## config.mk

```make
export PLATFORM = ihp-sg13g2
export DESIGN_NAME = sensor_frame_scheduler
export DESIGN_NICKNAME = d
export VERILOG_FILES = /design/src/rtl/sensor_frame_pkg.sv /design/src/rtl/load_sync.sv /design/src/rtl/sensor_frame_scheduler.sv
export SDC_FILE = /design/constraint.sdc
export NUM_CORES = 1
export LEC_CHECK = 0
export ABC_AREA = 1
export BUFFER_PORTS_ARGS = -buffer_cell sg13g2_buf_2
export CAP_MARGIN = 20
export CELL_PAD_IN_SITES_DETAIL_PLACEMENT = 2
export CELL_PAD_IN_SITES_GLOBAL_PLACEMENT = 2
export CORE_MARGIN = 22
export CORE_UTILIZATION = 36
export CTS_BUF_LIST = sg13g2_buf_8
export CTS_CLUSTER_DIAMETER = 50
export DETAILED_ROUTE_END_ITERATION = 8
export HOLD_SLACK_MARGIN = 0.05
export PLACE_DENSITY = 0.86
export SYNTH_ARGS = -nofsm -noshare
export SYNTH_HDL_FRONTEND = slang
export SYNTH_SLANG_ARGS = --single-unit
```

## constraint.sdc

```tcl
create_clock -name clk -period 2.5 [get_ports clk]
set_input_delay 0.25 -clock clk [delete_from_list [all_inputs] [get_ports clk]]
set_output_delay 0.25 -clock clk [all_outputs]
set_load 0.01 [all_outputs]
```

## src/rtl/sensor_frame_pkg.sv

```systemverilog
// Shared types and constants for the sensor frame scheduler and the SPI slave.
package sensor_frame_pkg;
  typedef enum logic [1:0] {IDLE, COLLECT, PUBLISH, XFER} state_t;

  localparam int SLOT_Q1   = 0;
  localparam int SLOT_G1   = 1;
  localparam int SLOT_Q2   = 2;
  localparam int SLOT_G2   = 3;
  localparam int NUM_SLOTS = 4;

  localparam int FLAG_QUAT = 0;
  localparam int FLAG_GYRO = 1;

  localparam logic [7:0] HEADER_BYTE = 8'hAA;

  // Frame words: q1 w/x/y/z, g1 x/y/z, q2 w/x/y/z, g2 x/y/z
  localparam int NUM_WORDS = 14;

  // Slot that owns a given frame word
  function automatic int word_slot(input int w);
    if (w < 4)       return SLOT_Q1;
    else if (w < 7)  return SLOT_G1;
    else if (w < 11) return SLOT_Q2;
    else             return SLOT_G2;
  endfunction
endpackage

```

## src/rtl/load_sync.sv

```systemverilog
// Two-flop synchronizer for the MCU load strobe plus an edge register.
module load_sync (
  input  logic clk,
  input  logic reset,
  input  logic i_load,
  output logic o_load_s,
  output logic o_load_rise,
  output logic o_load_fall
);
  logic r_s1, r_s2, r_s3;

  // Synchronize load into clk domain and keep one delayed copy for edges
  always_ff @(posedge clk) begin
    if (reset) begin
      r_s1 <= 1'b0;
      r_s2 <= 1'b0;
      r_s3 <= 1'b0;
    end else begin
      r_s1 <= i_load;
      r_s2 <= r_s1;
      r_s3 <= r_s2;
    end
  end

  assign o_load_s    = r_s2;
  assign o_load_rise = r_s2 & ~r_s3;
  assign o_load_fall = ~r_s2 & r_s3;
endmodule

```

## src/rtl/sensor_frame_scheduler.sv

```systemverilog
// Groups BNO085 update events into one frozen frame and runs the done/load
// handshake with the MCU SPI slave.
module sensor_frame_scheduler
  import sensor_frame_pkg::*;
#(
  parameter int COLLECT_CYCLES = 30000,
  parameter int ACK_TIMEOUT    = 300000
) (
  input  logic clk,
  input  logic reset,
  input  logic quat1_valid,
  input  logic gyro1_valid,
  input  logic quat2_valid,
  input  logic gyro2_valid,
  input  logic signed [15:0] quat1_w, quat1_x, quat1_y, quat1_z,
  input  logic signed [15:0] gyro1_x, gyro1_y, gyro1_z,
  input  logic signed [15:0] quat2_w, quat2_x, quat2_y, quat2_z,
  input  logic signed [15:0] gyro2_x, gyro2_y, gyro2_z,
  input  logic load,
  output logic done,
  output logic signed [15:0] frame_quat1_w, frame_quat1_x, frame_quat1_y, frame_quat1_z,
  output logic signed [15:0] frame_gyro1_x, frame_gyro1_y, frame_gyro1_z,
  output logic signed [15:0] frame_quat2_w, frame_quat2_x, frame_quat2_y, frame_quat2_z,
  output logic signed [15:0] frame_gyro2_x, frame_gyro2_y, frame_gyro2_z,
  output logic [7:0] frame_flags1,
  output logic [7:0] frame_flags2,
  output logic [7:0] frame_seq,
  output logic [7:0] overrun_count
);
  localparam int CMAX = (ACK_TIMEOUT > COLLECT_CYCLES) ? ACK_TIMEOUT : COLLECT_CYCLES;
  localparam int CW   = $clog2(CMAX + 1);

  state_t r_state;
  logic [CW-1:0] r_cnt;
  logic [NUM_SLOTS-1:0] r_valid_q, r_pend, w_evt, w_ovr, w_valid;
  logic signed [15:0] w_din [NUM_WORDS];
  logic signed [15:0] r_stg [NUM_WORDS];
  logic signed [15:0] r_frm [NUM_WORDS];
  logic r_done;
  logic [7:0] r_flags1, r_flags2, r_seq, r_ovr;
  logic [2:0] w_inc;
  logic [8:0] w_ovr_sum;
  logic w_load_s, w_rise, w_fall, w_pub, w_tmo;

  load_sync u_load_sync (
    .clk        (clk),
    .reset      (reset),
    .i_load     (load),
    .o_load_s   (w_load_s),
    .o_load_rise(w_rise),
    .o_load_fall(w_fall)
  );

  assign w_valid = {gyro2_valid, quat2_valid, gyro1_valid, quat1_valid};
  assign w_evt   = w_valid & ~r_valid_q;

  assign w_din[0]  = quat1_w;  assign w_din[1]  = quat1_x;
  assign w_din[2]  = quat1_y;  assign w_din[3]  = quat1_z;
  assign w_din[4]  = gyro1_x;  assign w_din[5]  = gyro1_y;
  assign w_din[6]  = gyro1_z;  assign w_din[7]  = quat2_w;
  assign w_din[8]  = quat2_x;  assign w_din[9]  = quat2_y;
  assign w_din[10] = quat2_z;  assign w_din[11] = gyro2_x;
  assign w_din[12] = gyro2_y;  assign w_din[13] = gyro2_z;

  assign w_pub = (r_state == COLLECT) &&
                 ((r_pend == 4'b1111) || (r_cnt == CW'(COLLECT_CYCLES - 1)));
  assign w_tmo = (r_state == PUBLISH) && !w_rise && (r_cnt == CW'(ACK_TIMEOUT - 1));

  // A sample is lost when a slot is overwritten before being published; an
  // event landing on the publish edge is not lost, the old value goes out.
  assign w_ovr = w_evt & r_pend & ~{NUM_SLOTS{w_pub}};

  // Number of overrun increments this cycle
  always_comb begin
    w_inc = {2'b0, w_tmo};
    for (int i = 0; i < NUM_SLOTS; i++) w_inc = w_inc + {2'b0, w_ovr[i]};
  end
  assign w_ovr_sum = {1'b0, r_ovr} + {6'b0, w_inc};

  // Edge detection, staging capture, pending bits and overrun counter
  always_ff @(posedge clk) begin
    if (reset) begin
      r_valid_q <= '0;
      r_pend    <= '0;
      r_ovr     <= '0;
      for (int w = 0; w < NUM_WORDS; w++) r_stg[w] <= '0;
    end else begin
      r_valid_q <= w_valid;
      r_pend    <= (w_pub ? '0 : r_pend) | w_evt;
      r_ovr     <= w_ovr_sum[8] ? 8'hFF : w_ovr_sum[7:0];
      for (int w = 0; w < NUM_WORDS; w++)
        if (w_evt[word_slot(w)]) r_stg[w] <= w_din[w];
    end
  end

  // Frame snapshot: loads only on the publish edge
  always_ff @(posedge clk) begin
    if (reset) begin
      for (int w = 0; w < NUM_WORDS; w++) r_frm[w] <= '0;
    end else if (w_pub) begin
      for (int w = 0; w < NUM_WORDS; w++) r_frm[w] <= r_stg[w];
    end
  end

  // Frame sequencing and MCU handshake FSM
  always_ff @(posedge clk) begin
    if (reset) begin
      r_state  <= IDLE;
      r_cnt    <= '0;
      r_done   <= 1'b0;
      r_seq    <= '0;
      r_flags1 <= '0;
      r_flags2 <= '0;
    end else begin
      case (r_state)
        IDLE: if (|r_pend) begin
          r_state <= COLLECT;
          r_cnt   <= '0;
        end
        COLLECT: if (w_pub) begin
          r_state  <= PUBLISH;
          r_done   <= 1'b1;
          r_seq    <= r_seq + 8'd1;
          r_cnt    <= '0;
          r_flags1 <= '0;
          r_flags2 <= '0;
          r_flags1[FLAG_QUAT] <= r_pend[SLOT_Q1];
          r_flags1[FLAG_GYRO] <= r_pend[SLOT_G1];
          r_flags2[FLAG_QUAT] <= r_pend[SLOT_Q2];
          r_flags2[FLAG_GYRO] <= r_pend[SLOT_G2];
        end else begin
          r_cnt <= r_cnt + 1'b1;
        end
        PUBLISH: if (w_rise) begin
          r_state <= XFER;
          r_done  <= 1'b0;
        end else if (w_tmo) begin
          r_state <= IDLE;
          r_done  <= 1'b0;
        end else begin
          r_cnt <= r_cnt + 1'b1;
        end
        // Entered on a rise, so a low synchronized level means load dropped
        XFER: if (w_fall || !w_load_s) r_state <= IDLE;
        default: r_state <= IDLE;
      endcase
    end
  end

  assign done          = r_done;
  assign frame_flags1  = r_flags1;
  assign frame_flags2  = r_flags2;
  assign frame_seq     = r_seq;
  assign overrun_count = r_ovr;
  assign frame_quat1_w = r_frm[0];  assign frame_quat1_x = r_frm[1];
  assign frame_quat1_y = r_frm[2];  assign frame_quat1_z = r_frm[3];
  assign frame_gyro1_x = r_frm[4];  assign frame_gyro1_y = r_frm[5];
  assign frame_gyro1_z = r_frm[6];  assign frame_quat2_w = r_frm[7];
  assign frame_quat2_x = r_frm[8];  assign frame_quat2_y = r_frm[9];
  assign frame_quat2_z = r_frm[10]; assign frame_gyro2_x = r_frm[11];
  assign frame_gyro2_y = r_frm[12]; assign frame_gyro2_z = r_frm[13];
endmodule
```

==> results of run 1 <==
[sequential cells by signal, indices dropped and copies added, names as in the netlist, 2 cells and up]
name	count
r_frm	224
r_stg	224
frame_flags1	2
r_valid_q	4
overrun_count	8
r_state	2
frame_flags2	2
frame_seq	8
r_pend	4
r_cnt	19
[cell families (layout without fill, tap and decap cells)]
kind of cell / after synthesis / in the layout / share of synthesized area
compound gates: 497 / 497 / 0.123
xor+xnor: 9 / 9 / 0.00347
flops: 501 / 501 / 0.652
other cells: 2 / 514 / 0.000386
simple gates: 622 / 622 / 0.128
buf+inv: 595 / 1549 / 0.0933
[critical path, stage by stage (launching register included)]
cell and delay [ns]:
dfrbpq_2 0.19, nand3_1 0.13, nor2_2 0.13, nand3_1 0.21, nand2_2 0.07, nand2_2 0.08
nand4_1 0.13, nand3_1 0.17, and2_2 0.15, xnor2_1 0.11, xnor2_1 0.15, nand2_2 0.07
nand2_2 0.05, nand2_2 0.05, nand2_2 0.05, nand3_1 0.11, nor2b_2 0.09, nand3_1 0.09
buf_4 0.12, a21oi_2 0.06
[final cells by class]
type	instances	share of cell area
flip-flops and latches	501	0.460
multi-input cells	1128	0.179
repair buffers	901	0.179
tie cells	513	0.0697
clock buffers	127	0.0561
inverters	467	0.0479
clock inverters	54	0.00829
diodes	1	0.000102
[metal layers]
metal | global-route usage | part of all wire
Metal3 | 0.167 | 0.36
Metal4 | 0.00895 | 0.045
Metal5 | 0 | 0.00033
Metal2 | 0.373 | 0.60
[where the power goes]
part	internal (W)	total [W]	switching [W]
Sequential	0.0111	0.0112	0.000104
Combinational	0.000478	0.00124	0.000765
Clock	0.00386	0.00674	0.00288
[what timing repair did]
action,CTS,global route
resized for setup,0,19
setup endpoints to repair,0,10
endpoints found under the hold margin,218,7
setup buffers,0,10
hold buffers,221,7
[worst paths after layout]
kind,depth (start not counted),slack [ns],to,startpoint
max,19,0.15,overrun_count[0],r_cnt[0]
max reg2reg,19,0.15,overrun_count[0],r_cnt[0]
min reg2reg,1,0.25,u_load_sync.o_load_s,u_load_sync.r_s1
min,3,0.10,r_stg[0][30],quat1_x[14]
[per-stage QoR]
step	setup TNS, ns	area (µm²)	cells
3_3_place_gp	0	46100	3272
5_1_grt	-0.454	53400	3691
4_1_cts	0	53200	3674
3_5_place_dp	0	46100	3272
6_report	0	53400	3692
2_1_floorplan	0	41300	2737
[placed cells by master, fill, tap and decap left out, types with 2 or more instances in the layout]
cell | synthesis | routed
a221oi_1 | 13 | 13
xor2_1 | 4 | 4
nand2b_1 | 2 | 2
nand2_2 | 10 | 12
o21ai_1 | 463 | 463
xnor2_1 | 5 | 5
dfrbpq_2 | 0 | 6
nor3_1 | 11 | 11
buf_8 | 1 | 128
a21oi_1 | 14 | 14
dlygate4sd3_1 | 0 | 228
tiehi | 1 | 501
dfrbpq_1 | 501 | 495
inv_4 | 0 | 23
nor4_1 | 2 | 2
nor2b_2 | 2 | 3
buf_2 | 0 | 491
buf_1 | 126 | 175
buf_4 | 1 | 6
nand4_1 | 5 | 5
a21oi_2 | 7 | 7
nor2_1 | 40 | 34
nand3_1 | 67 | 67
tielo | 1 | 12
nor2_2 | 10 | 16
nor2b_1 | 6 | 5
inv_2 | 9 | 23
nand2_1 | 462 | 460
inv_1 | 458 | 475
[synthesized netlist by cell type (5+ instances only)]
cell        n  area (µm²)
nand4_1     5        54.4
nor2b_1     6        54.4
nand2_2    10         109
xnor2_1     5        72.6
nand3_1    67         608
o21ai_1   463        4200
a21oi_2     7         102
nor3_1     11        99.8
dfrbpq_1  501       24500
inv_2       9        65.3
nor2_1     40         290
a221oi_1   13         189
nand2_1   462        3350
a21oi_1    14         127
inv_1     458        2490
buf_1     126         914
nor2_2     10         109
==> impl_metrics.ini, run 1 <==
[yosys]
synthCells = 2226
ys_warn_count = 3
ys_seq_elements = 501
synthDistinctLibCells = 29
synth.yosys.seq_area_share = 0.652
synthesis.area_um2 = 37600
syn_area_per_cell_um2 = 16.9
synthFlopType = dfrbpq_1

[sta]
max_freq_ghz = 0.426
hold_violations = 0
maxSlewHeadroom = 0.814
holdWs_ns = 0.102
drv_slew = 0
setup_viol = 0
worst_slew_pin_slew_ns = 0.467
fin_skew_ns = 0.0218
drv_fanout = 1
post-route-period-util = 0.939
min_period_ns = 2.35
setup_slack_ns = 0.152

[flow_run]
cap_violations = 0

[cells_and_area]
nNetsFinal = 3849
syn_to_final_growth_pct = 42.0
multiInputGateArea_um2 = 9580
seqCellArea_um2 = 24600
utilization = 0.515
layout-drive-gt1-share = 0.194
fillerInstances = 6490

[cts]
cts_max_level = 4
root_buffer = buf_8
clock_latency_ns = 0.40
cts_tree = done
path_clk_slew_ns = 0.03
numCtsBuffers = 106
clk_path_buf_depth = 3
cts_sinks = 501

[place]
dpl_worst_slack_ns = 0.0402
post-dp-hpwl_mm = 82.7
gp_congestion = 0.618
io_buffers = 475

[floorplanning]
io_pins = 488
die_w_um = 367
die-area_um2 = 135000
nWellTaps = 0
die_h_um = 367
fp.coreArea_um2 = 104000
start_util = 0.362
num_rows = 85

[grt]
antenna_found_initial = 4
grt_pass1_wl_mm = 197
grt-ovfl-total = 0
grt_max_degree = 17
globalRouteTotalUtil = 0.131
grt_pass1_vias = 21538

[detailed_routing]
vias_per_cell = 5.52
dr.pass1.iters = 4
vias = 20374
routedWlPerCell_um = 37.6
first_iter_violations = 1434
wl_metal2_mm = 82.9
wirelength_mm = 139
metal4_length_mm = 6.21
ant_nets = 0
dr_wl_metal3_mm = 49.9
drt_drc_violations_left = 0

[worst_setup_path]
cp-end-kind = flip-flop
setup.worst_path.class = reg -> reg
crit_path_max_fanout = 6
critPathArrivalTime_ns = 2.61
crit_path_start_kind = flip-flop
worstPathRequired_ns = 2.76

[outcome]
outcome = complete, but fails checks
violations = fanout limit

[power]
power_w = 0.0192
ir_worst_vdd_mv = 21.1
power_density_nw_per_um2 = 360
leakage_nw = 3420

[min_path]
hold_path_class = in -> reg
(Power assumes the default switching activity.)
==> run 2: changes to the inputs <==
--- a/config.mk
+++ b/config.mk
@@ -19,4 +19,5 @@
 export PLACE_DENSITY = 0.86
 export SYNTH_ARGS = -nofsm -noshare
 export SYNTH_HDL_FRONTEND = slang
+export SYNTH_HIERARCHICAL = 1
 export SYNTH_SLANG_ARGS = --single-unit
==> run 2 against run 1 <==
Compared with the run above:
- the run still ends with fanout limit unresolved
- sequential power barely moved
- hold slack lost 0.0083 ns
- flip-flop and latch count unchanged
- largest cell class unchanged
==> impl_metrics.ini, run 2 <==
[outcome]
outcome = complete, but fails checks
violations = fanout limit

[yosys]
synthFlopType = dfrbpq_1
ys_seq_elements = 501
syn_area_per_cell_um2 = 16.9
synth.yosys.seq_area_share = 0.652
synthDistinctLibCells = 32
synthesis.area_um2 = 37700
synth_top_area_share = 0.652
yosys.area.top_type = dfrbpq_1
synthCells = 2223
ys_warn_count = 5
yosys-top-cells-count = dfrbpq_1 (501), o21ai_1 (465), nand2_1 (450)
synth.area.top_cells = dfrbpq_1 (65%), o21ai_1 (11%), nand2_1 (8.7%)
yosysMostFrequentCell = dfrbpq_1

[detailed_routing]
routedWlPerCell_um = 39.5
dr.max_layer_used = Metal5
wirelength_mm = 145
vias = 20853
wl_metal2_mm = 86.2
drt_drc_violations_left = 0
first_iter_violations = 1490
ant_nets = 0
metal4_length_mm = 6.38
vias_per_cell = 5.66
dr.pass1.iters = 4
dr_wl_metal3_mm = 52.7

[grt]
grt_pass1_vias = 21746
grt-ovfl-total = 0
grt_pass1_wl_mm = 198
antenna_found_initial = 2
grt_max_degree = 17
globalRouteTotalUtil = 0.132

[floorplanning]
io_pins = 488
num_rows = 85
die_h_um = 367
die-area_um2 = 135000
fp.coreArea_um2 = 104000
start_util = 0.363
nWellTaps = 0
die_w_um = 367

[sta]
holdWs_ns = 0.0937
fin_skew_ns = 0.0316
max_freq_ghz = 0.413
maxSlewHeadroom = 0.782
hold_violations = 0
drv_slew = 0
worst_slew_pin_slew_ns = 0.548
drv_fanout = 1
fin_setup_tns_ns = 0
min_period_ns = 2.42
post-route-period-util = 0.969
setup_slack_ns = 0.0770
setup_viol = 0

[worst_setup_path]
rr_startpoint = r_cnt[0]
crit_path_max_fanout = 6
crit_path_start = r_cnt[0]
crit_path_start_kind = flip-flop
setup.worst_path.class = reg -> reg
critPathArrivalTime_ns = 2.66
cp-end-kind = flip-flop
worstPathRequired_ns = 2.74

[power]
leakage_nw = 3430
power_density_nw_per_um2 = 365
ir_worst_vdd_mv = 15.1

[cells_and_area]
nNetsFinal = 3840
top_regs = r_frm (224), r_stg (224), r_cnt (19)
final_common_cell = tiehi
layout-drive-gt1-share = 0.200
final_cell_mix = tiehi (501), dfrbpq_1 (495), buf_2 (490)
finalNonFillerCells = 3683
syn_to_final_growth_pct = 41.8

[cts]
path_clk_slew_ns = 0.03
cts_max_level = 4
cts_sinks = 501
cts_tree = done
root_buffer = buf_8
clock_latency_ns = 0.40
clk_path_buf_depth = 3
numCtsBuffers = 110

[min_path]
hold_path_class = in -> reg
hold_start = gyro2_x[4]

[flow_run]
cap_violations = 0

[place]
gp_congestion = 0.621
dpl_worst_slack_ns = 0.00122
place_inst = 3265
post-dp-hpwl_mm = 84.8
io_buffers = 475
## run 2: cell types whose count changed after synthesis, sizes merged, moves of 2 or more
cell    before  now
a21o         0    2
a221oi      13    9
a22oi        0    2
inv        467  461
nand2      472  459
nand4        5    3
nor2        50   63
nor3        11   13
nor4         2    4
o21ai      463  465
## run 2: layer usage
layer   GRT usage  vias up
Metal1          -     9603
Metal2      0.367    10589
Metal3      0.173      657
Metal4    0.00865        4
Metal5   0.000400        -
## run 2: final timing paths
path / to / slack [ns] / depth (start not counted)
max: overrun_count[0] / 0.08 / 23
max reg2reg: overrun_count[0] / 0.08 / 23
min: r_stg[1][52] / 0.09 / 3
min reg2reg: u_load_sync/o_load_s / 0.25 / 2
## run 2: critical path, stage by stage, from the launching register on
cell and delay [ns]:
dfrbpq_2 0.20, nand3_1 0.13, nor2_2 0.11, nand3_1 0.11, nand2_2 0.07, nand2_2 0.08
buf_2 0.12, nand2_2 0.05, nor2b_2 0.05, inv_1 0.06, nand3_1 0.11, nand3_1 0.09
buf_2 0.10, a21oi_2 0.07, xnor2_1 0.14, nand2_2 0.09, nand2_2 0.05, nand2_2 0.05
nand2_2 0.05, nand3_1 0.14, nor2b_2 0.09, nand3_1 0.09, buf_4 0.12, a21oi_2 0.10
## run 2: cell families after synthesis
logic type      synth area share
compound gates             0.123
xor+xnor                 0.00385
buf+inv                   0.0929
flops                      0.652
other cells             0.000578
simple gates               0.128
## run 2: cell type report
class | count | area (µm²)
antenna | 2 | 10.9
clock buffer | 130 | 3070
clock inverter | 54 | 483
fill | 6488 | 50400
inverter | 461 | 2550
multi-input combinational | 1130 | 9610
sequential | 501 | 24600
tie | 513 | 3720
timing repair buffer | 892 | 9400
## run 2: what timing repair did
item | 4_1_cts | 5_1_grt
gates resized for setup | 0 | 15
setup buffers | 1 | 13
hold buffers | 214 | 4
cloned | 0 | 0
pin swaps | 0 | 7
endpoints found under the hold margin | 214 | 4
endpoints found under the setup margin | 6 | 10
## run 2: stage by stage
step                       util  power, W  cell area, µm²
after global routing      0.514    0.0199           53400
after global placement    0.444    0.0122           46100
after detailed placement  0.444    0.0123           46100
final                     0.514    0.0195           53400
after floorplan               -    0.0118           41400
after CTS                 0.512    0.0191           53200
## run 2: where the power goes
group	switching (W)	internal, W	total [W]
Sequential	0.000115	0.0111	0.0113
Combinational	0.000806	0.000487	0.00129
Clock	0.00296	0.00397	0.00693
Total	0.00388	0.0156	0.0195
==> run 3: changes to the inputs <==
--- a/config.mk
+++ b/config.mk
@@ -16,7 +16,7 @@
 export CTS_CLUSTER_DIAMETER = 50
 export DETAILED_ROUTE_END_ITERATION = 8
 export HOLD_SLACK_MARGIN = 0.05
-export PLACE_DENSITY = 0.86
+export PLACE_DENSITY = 0.81
 export SYNTH_ARGS = -nofsm -noshare
 export SYNTH_HDL_FRONTEND = slang
 export SYNTH_HIERARCHICAL = 1
==> run 3 against run 2 <==
Compared with the run above:
- clock skew down 0.012 ns
- sequential power about the same
- total power decreased by 1.4%
- the flow still finishes with violations (fanout limit)
==> impl_metrics.ini, run 3 (synthesis gave the netlist of run 2 again) <==
[worst_setup_path]
path_delay_family = simple AND/OR/NAND/NOR gates
cpMostUsedCell = nor2_2
rr_startpoint = r_cnt[2]
reg2reg_to = r_cnt[18]
crit_path_start_kind = flip-flop
rr_worst_depth = 30
critPathMaxStageDelay_ns = 0.19
slowest_stage = dfrbpq_2
cp-end-kind = flip-flop
setup.worst_path.class = reg -> reg
critPathArrivalTime_ns = 2.69
worstPathRequired_ns = 2.77
worst-path-buf-inv = 14
crit_path_max_fanout = 4
r2r_slack_ns = 0.08

[cells_and_area]
final_area_um2 = 53400
final_cell_mix = tiehi (501), dfrbpq_1 (497), buf_2 (488)
seqCellArea_um2 = 24600
multiInputGateArea_um2 = 9610
layout-drive-gt1-share = 0.201
top_regs = r_frm (224), r_stg (224), r_cnt (19)
nNetsFinal = 3839
syn_to_final_growth_pct = 41.9
final_common_cell = tiehi
fillerInstances = 6482

[detailed_routing]
vias_per_cell = 5.33
wirelength_mm = 130
routedWlPerCell_um = 35.4
first_iter_violations = 944
vias = 19617
drt_drc_violations_left = 0
ant_nets = 0
dr.pass1.iters = 5

[cts]
clock_latency_ns = 0.40
cts_tree = done
clk_path_buf_depth = 3
cts_sinks = 501
cts_max_level = 4
path_clk_slew_ns = 0.03
root_buffer = buf_8
numCtsBuffers = 111

[power]
internal_power_w = 0.0156
power_w = 0.0192
comb_power_share = 0.064
ir_worst_vdd_mv = 8.01
p_seq_frac = 0.586
swShare = 0.189
p_clk_frac = 0.350
power_density_nw_per_um2 = 359
leakage_nw = 3420
switching_power_w = 0.00364

[place]
dpl_cell_area_um2 = 46100
post-dp-hpwl_mm = 84.0
gp_congestion = 0.617
dpl_worst_slack_ns = 0.0422
io_buffers = 475

[sta]
setup_slack_ns = 0.0795
drv_slew = 0
post-route-period-util = 0.968
min_period_ns = 2.42
fin_skew_ns = 0.0196
setup_viol = 0
drv_fanout = 1
holdWs_ns = 0.0946
worst_slew_pin_slew_ns = 0.519
fin_setup_tns_ns = 0
hold_violations = 0
maxSlewHeadroom = 0.793
max_freq_ghz = 0.413

[floorplanning]
start_util = 0.363
io_pins = 488
die-area_um2 = 135000
die_w_um = 367
nWellTaps = 0
die_h_um = 367
num_rows = 85
fp.coreArea_um2 = 104000

[min_path]
min_delay_path_depth = 3
hold_path_class = in -> reg
worstHoldEndpoint = r_stg[0][41]
hold_start = quat1_y[9]

[grt]
grt_pass1_vias = 21015
grt-ovfl-total = 0
antenna_found_initial = 1
grt_pass1_wl_mm = 182
globalRouteTotalUtil = 0.120
grt_max_degree = 17

[outcome]
outcome = complete, but fails checks
violations = fanout limit

[flow_run]
cap_violations = 0
## run 3: cell types whose count changed in the layout (fill, tap and decap cells not counted), moves of 2 or more
| cell | before | now |
|---|---|---|
| buf_1 | 178 | 167 |
| buf_2 | 490 | 488 |
| buf_4 | 4 | 8 |
| dfrbpq_1 | 495 | 497 |
| dfrbpq_2 | 6 | 4 |
| dlygate4sd3_1 | 218 | 223 |
| inv_2 | 34 | 44 |
| inv_4 | 23 | 20 |
| inv_8 | 3 | 1 |
## run 3: power by group through the flow
stage | Clock, W | Sequential (W) | Combinational, W
3_5_place_dp | 0 | 0.0113 | 0.000915
5_1_grt | 0.00712 | 0.0113 | 0.00136
2_1_floorplan | 0 | 0.0113 | 0.000535
6_report | 0.00673 | 0.0113 | 0.00123
4_1_cts | 0.00661 | 0.0112 | 0.00114
3_3_place_gp | 0 | 0.0113 | 0.000883
## run 3: routing by layer
metal	global-route usage	wire, µm	part of all wire	up-vias
Metal4	0.00523	4000	0.031	0
Metal1	-	-	-	9617
Metal2	0.323	76000	0.58	9659
Metal3	0.169	50300	0.39	341
Metal5	0	0	0	-
## run 3: how the worst max path moves through the flow
| stage | end | from | slack, ns | cells after the start |
|---|---|---|---|---|
| after global placement | overrun_count[5] | r_cnt[1] | 0.24 | 19 |
| after CTS | overrun_count[1] | r_cnt[0] | 0.07 | 19 |
| after floorplan | overrun_count[0] | r_cnt[1] | 0.51 | 20 |
| final | r_cnt[18] | r_cnt[2] | 0.08 | 30 |
| after detailed placement | overrun_count[1] | r_cnt[0] | 0.04 | 19 |
| after global routing | overrun_count[4] | r_cnt[2] | -0.07 | 22 |
## run 3: tightest hold or removal path, stage by stage
cell     delay [ns]
buf_2          0.07
inv_1          0.04
o21ai_1        0.07
## run 3: final cells by class
| cell class | instances | share of cell area |
|---|---|---|
| Sequential cell | 501 | 0.459 |
| Multi-Input combinational cell | 1130 | 0.180 |
| Timing Repair Buffer | 890 | 0.178 |
| Tie cell | 513 | 0.0697 |
| Clock buffer | 129 | 0.0569 |
| Inverter | 461 | 0.0477 |
| Clock inverter | 58 | 0.00893 |
| Antenna cell | 1 | 0.000102 |
## run 3: through the flow
step | std cells | utilization
2_1_floorplan | 2733 | -
3_3_place_gp | 3258 | 0.445
3_5_place_dp | 3258 | 0.445
4_1_cts | 3665 | 0.513
5_1_grt | 3683 | 0.515
6_report | 3683 | 0.515
## run 3: timing repair
| item | 4_1_cts | 5_1_grt |
|---|---|---|
| hold buffers | 219 | 4 |
| setup endpoints to repair | 5 | 77 |
| endpoints found under the hold margin | 218 | 4 |
| pin swaps | 0 | 6 |
| setup buffers | 1 | 13 |
| resized for setup | 0 | 13 |
| cloned | 0 | 0 |
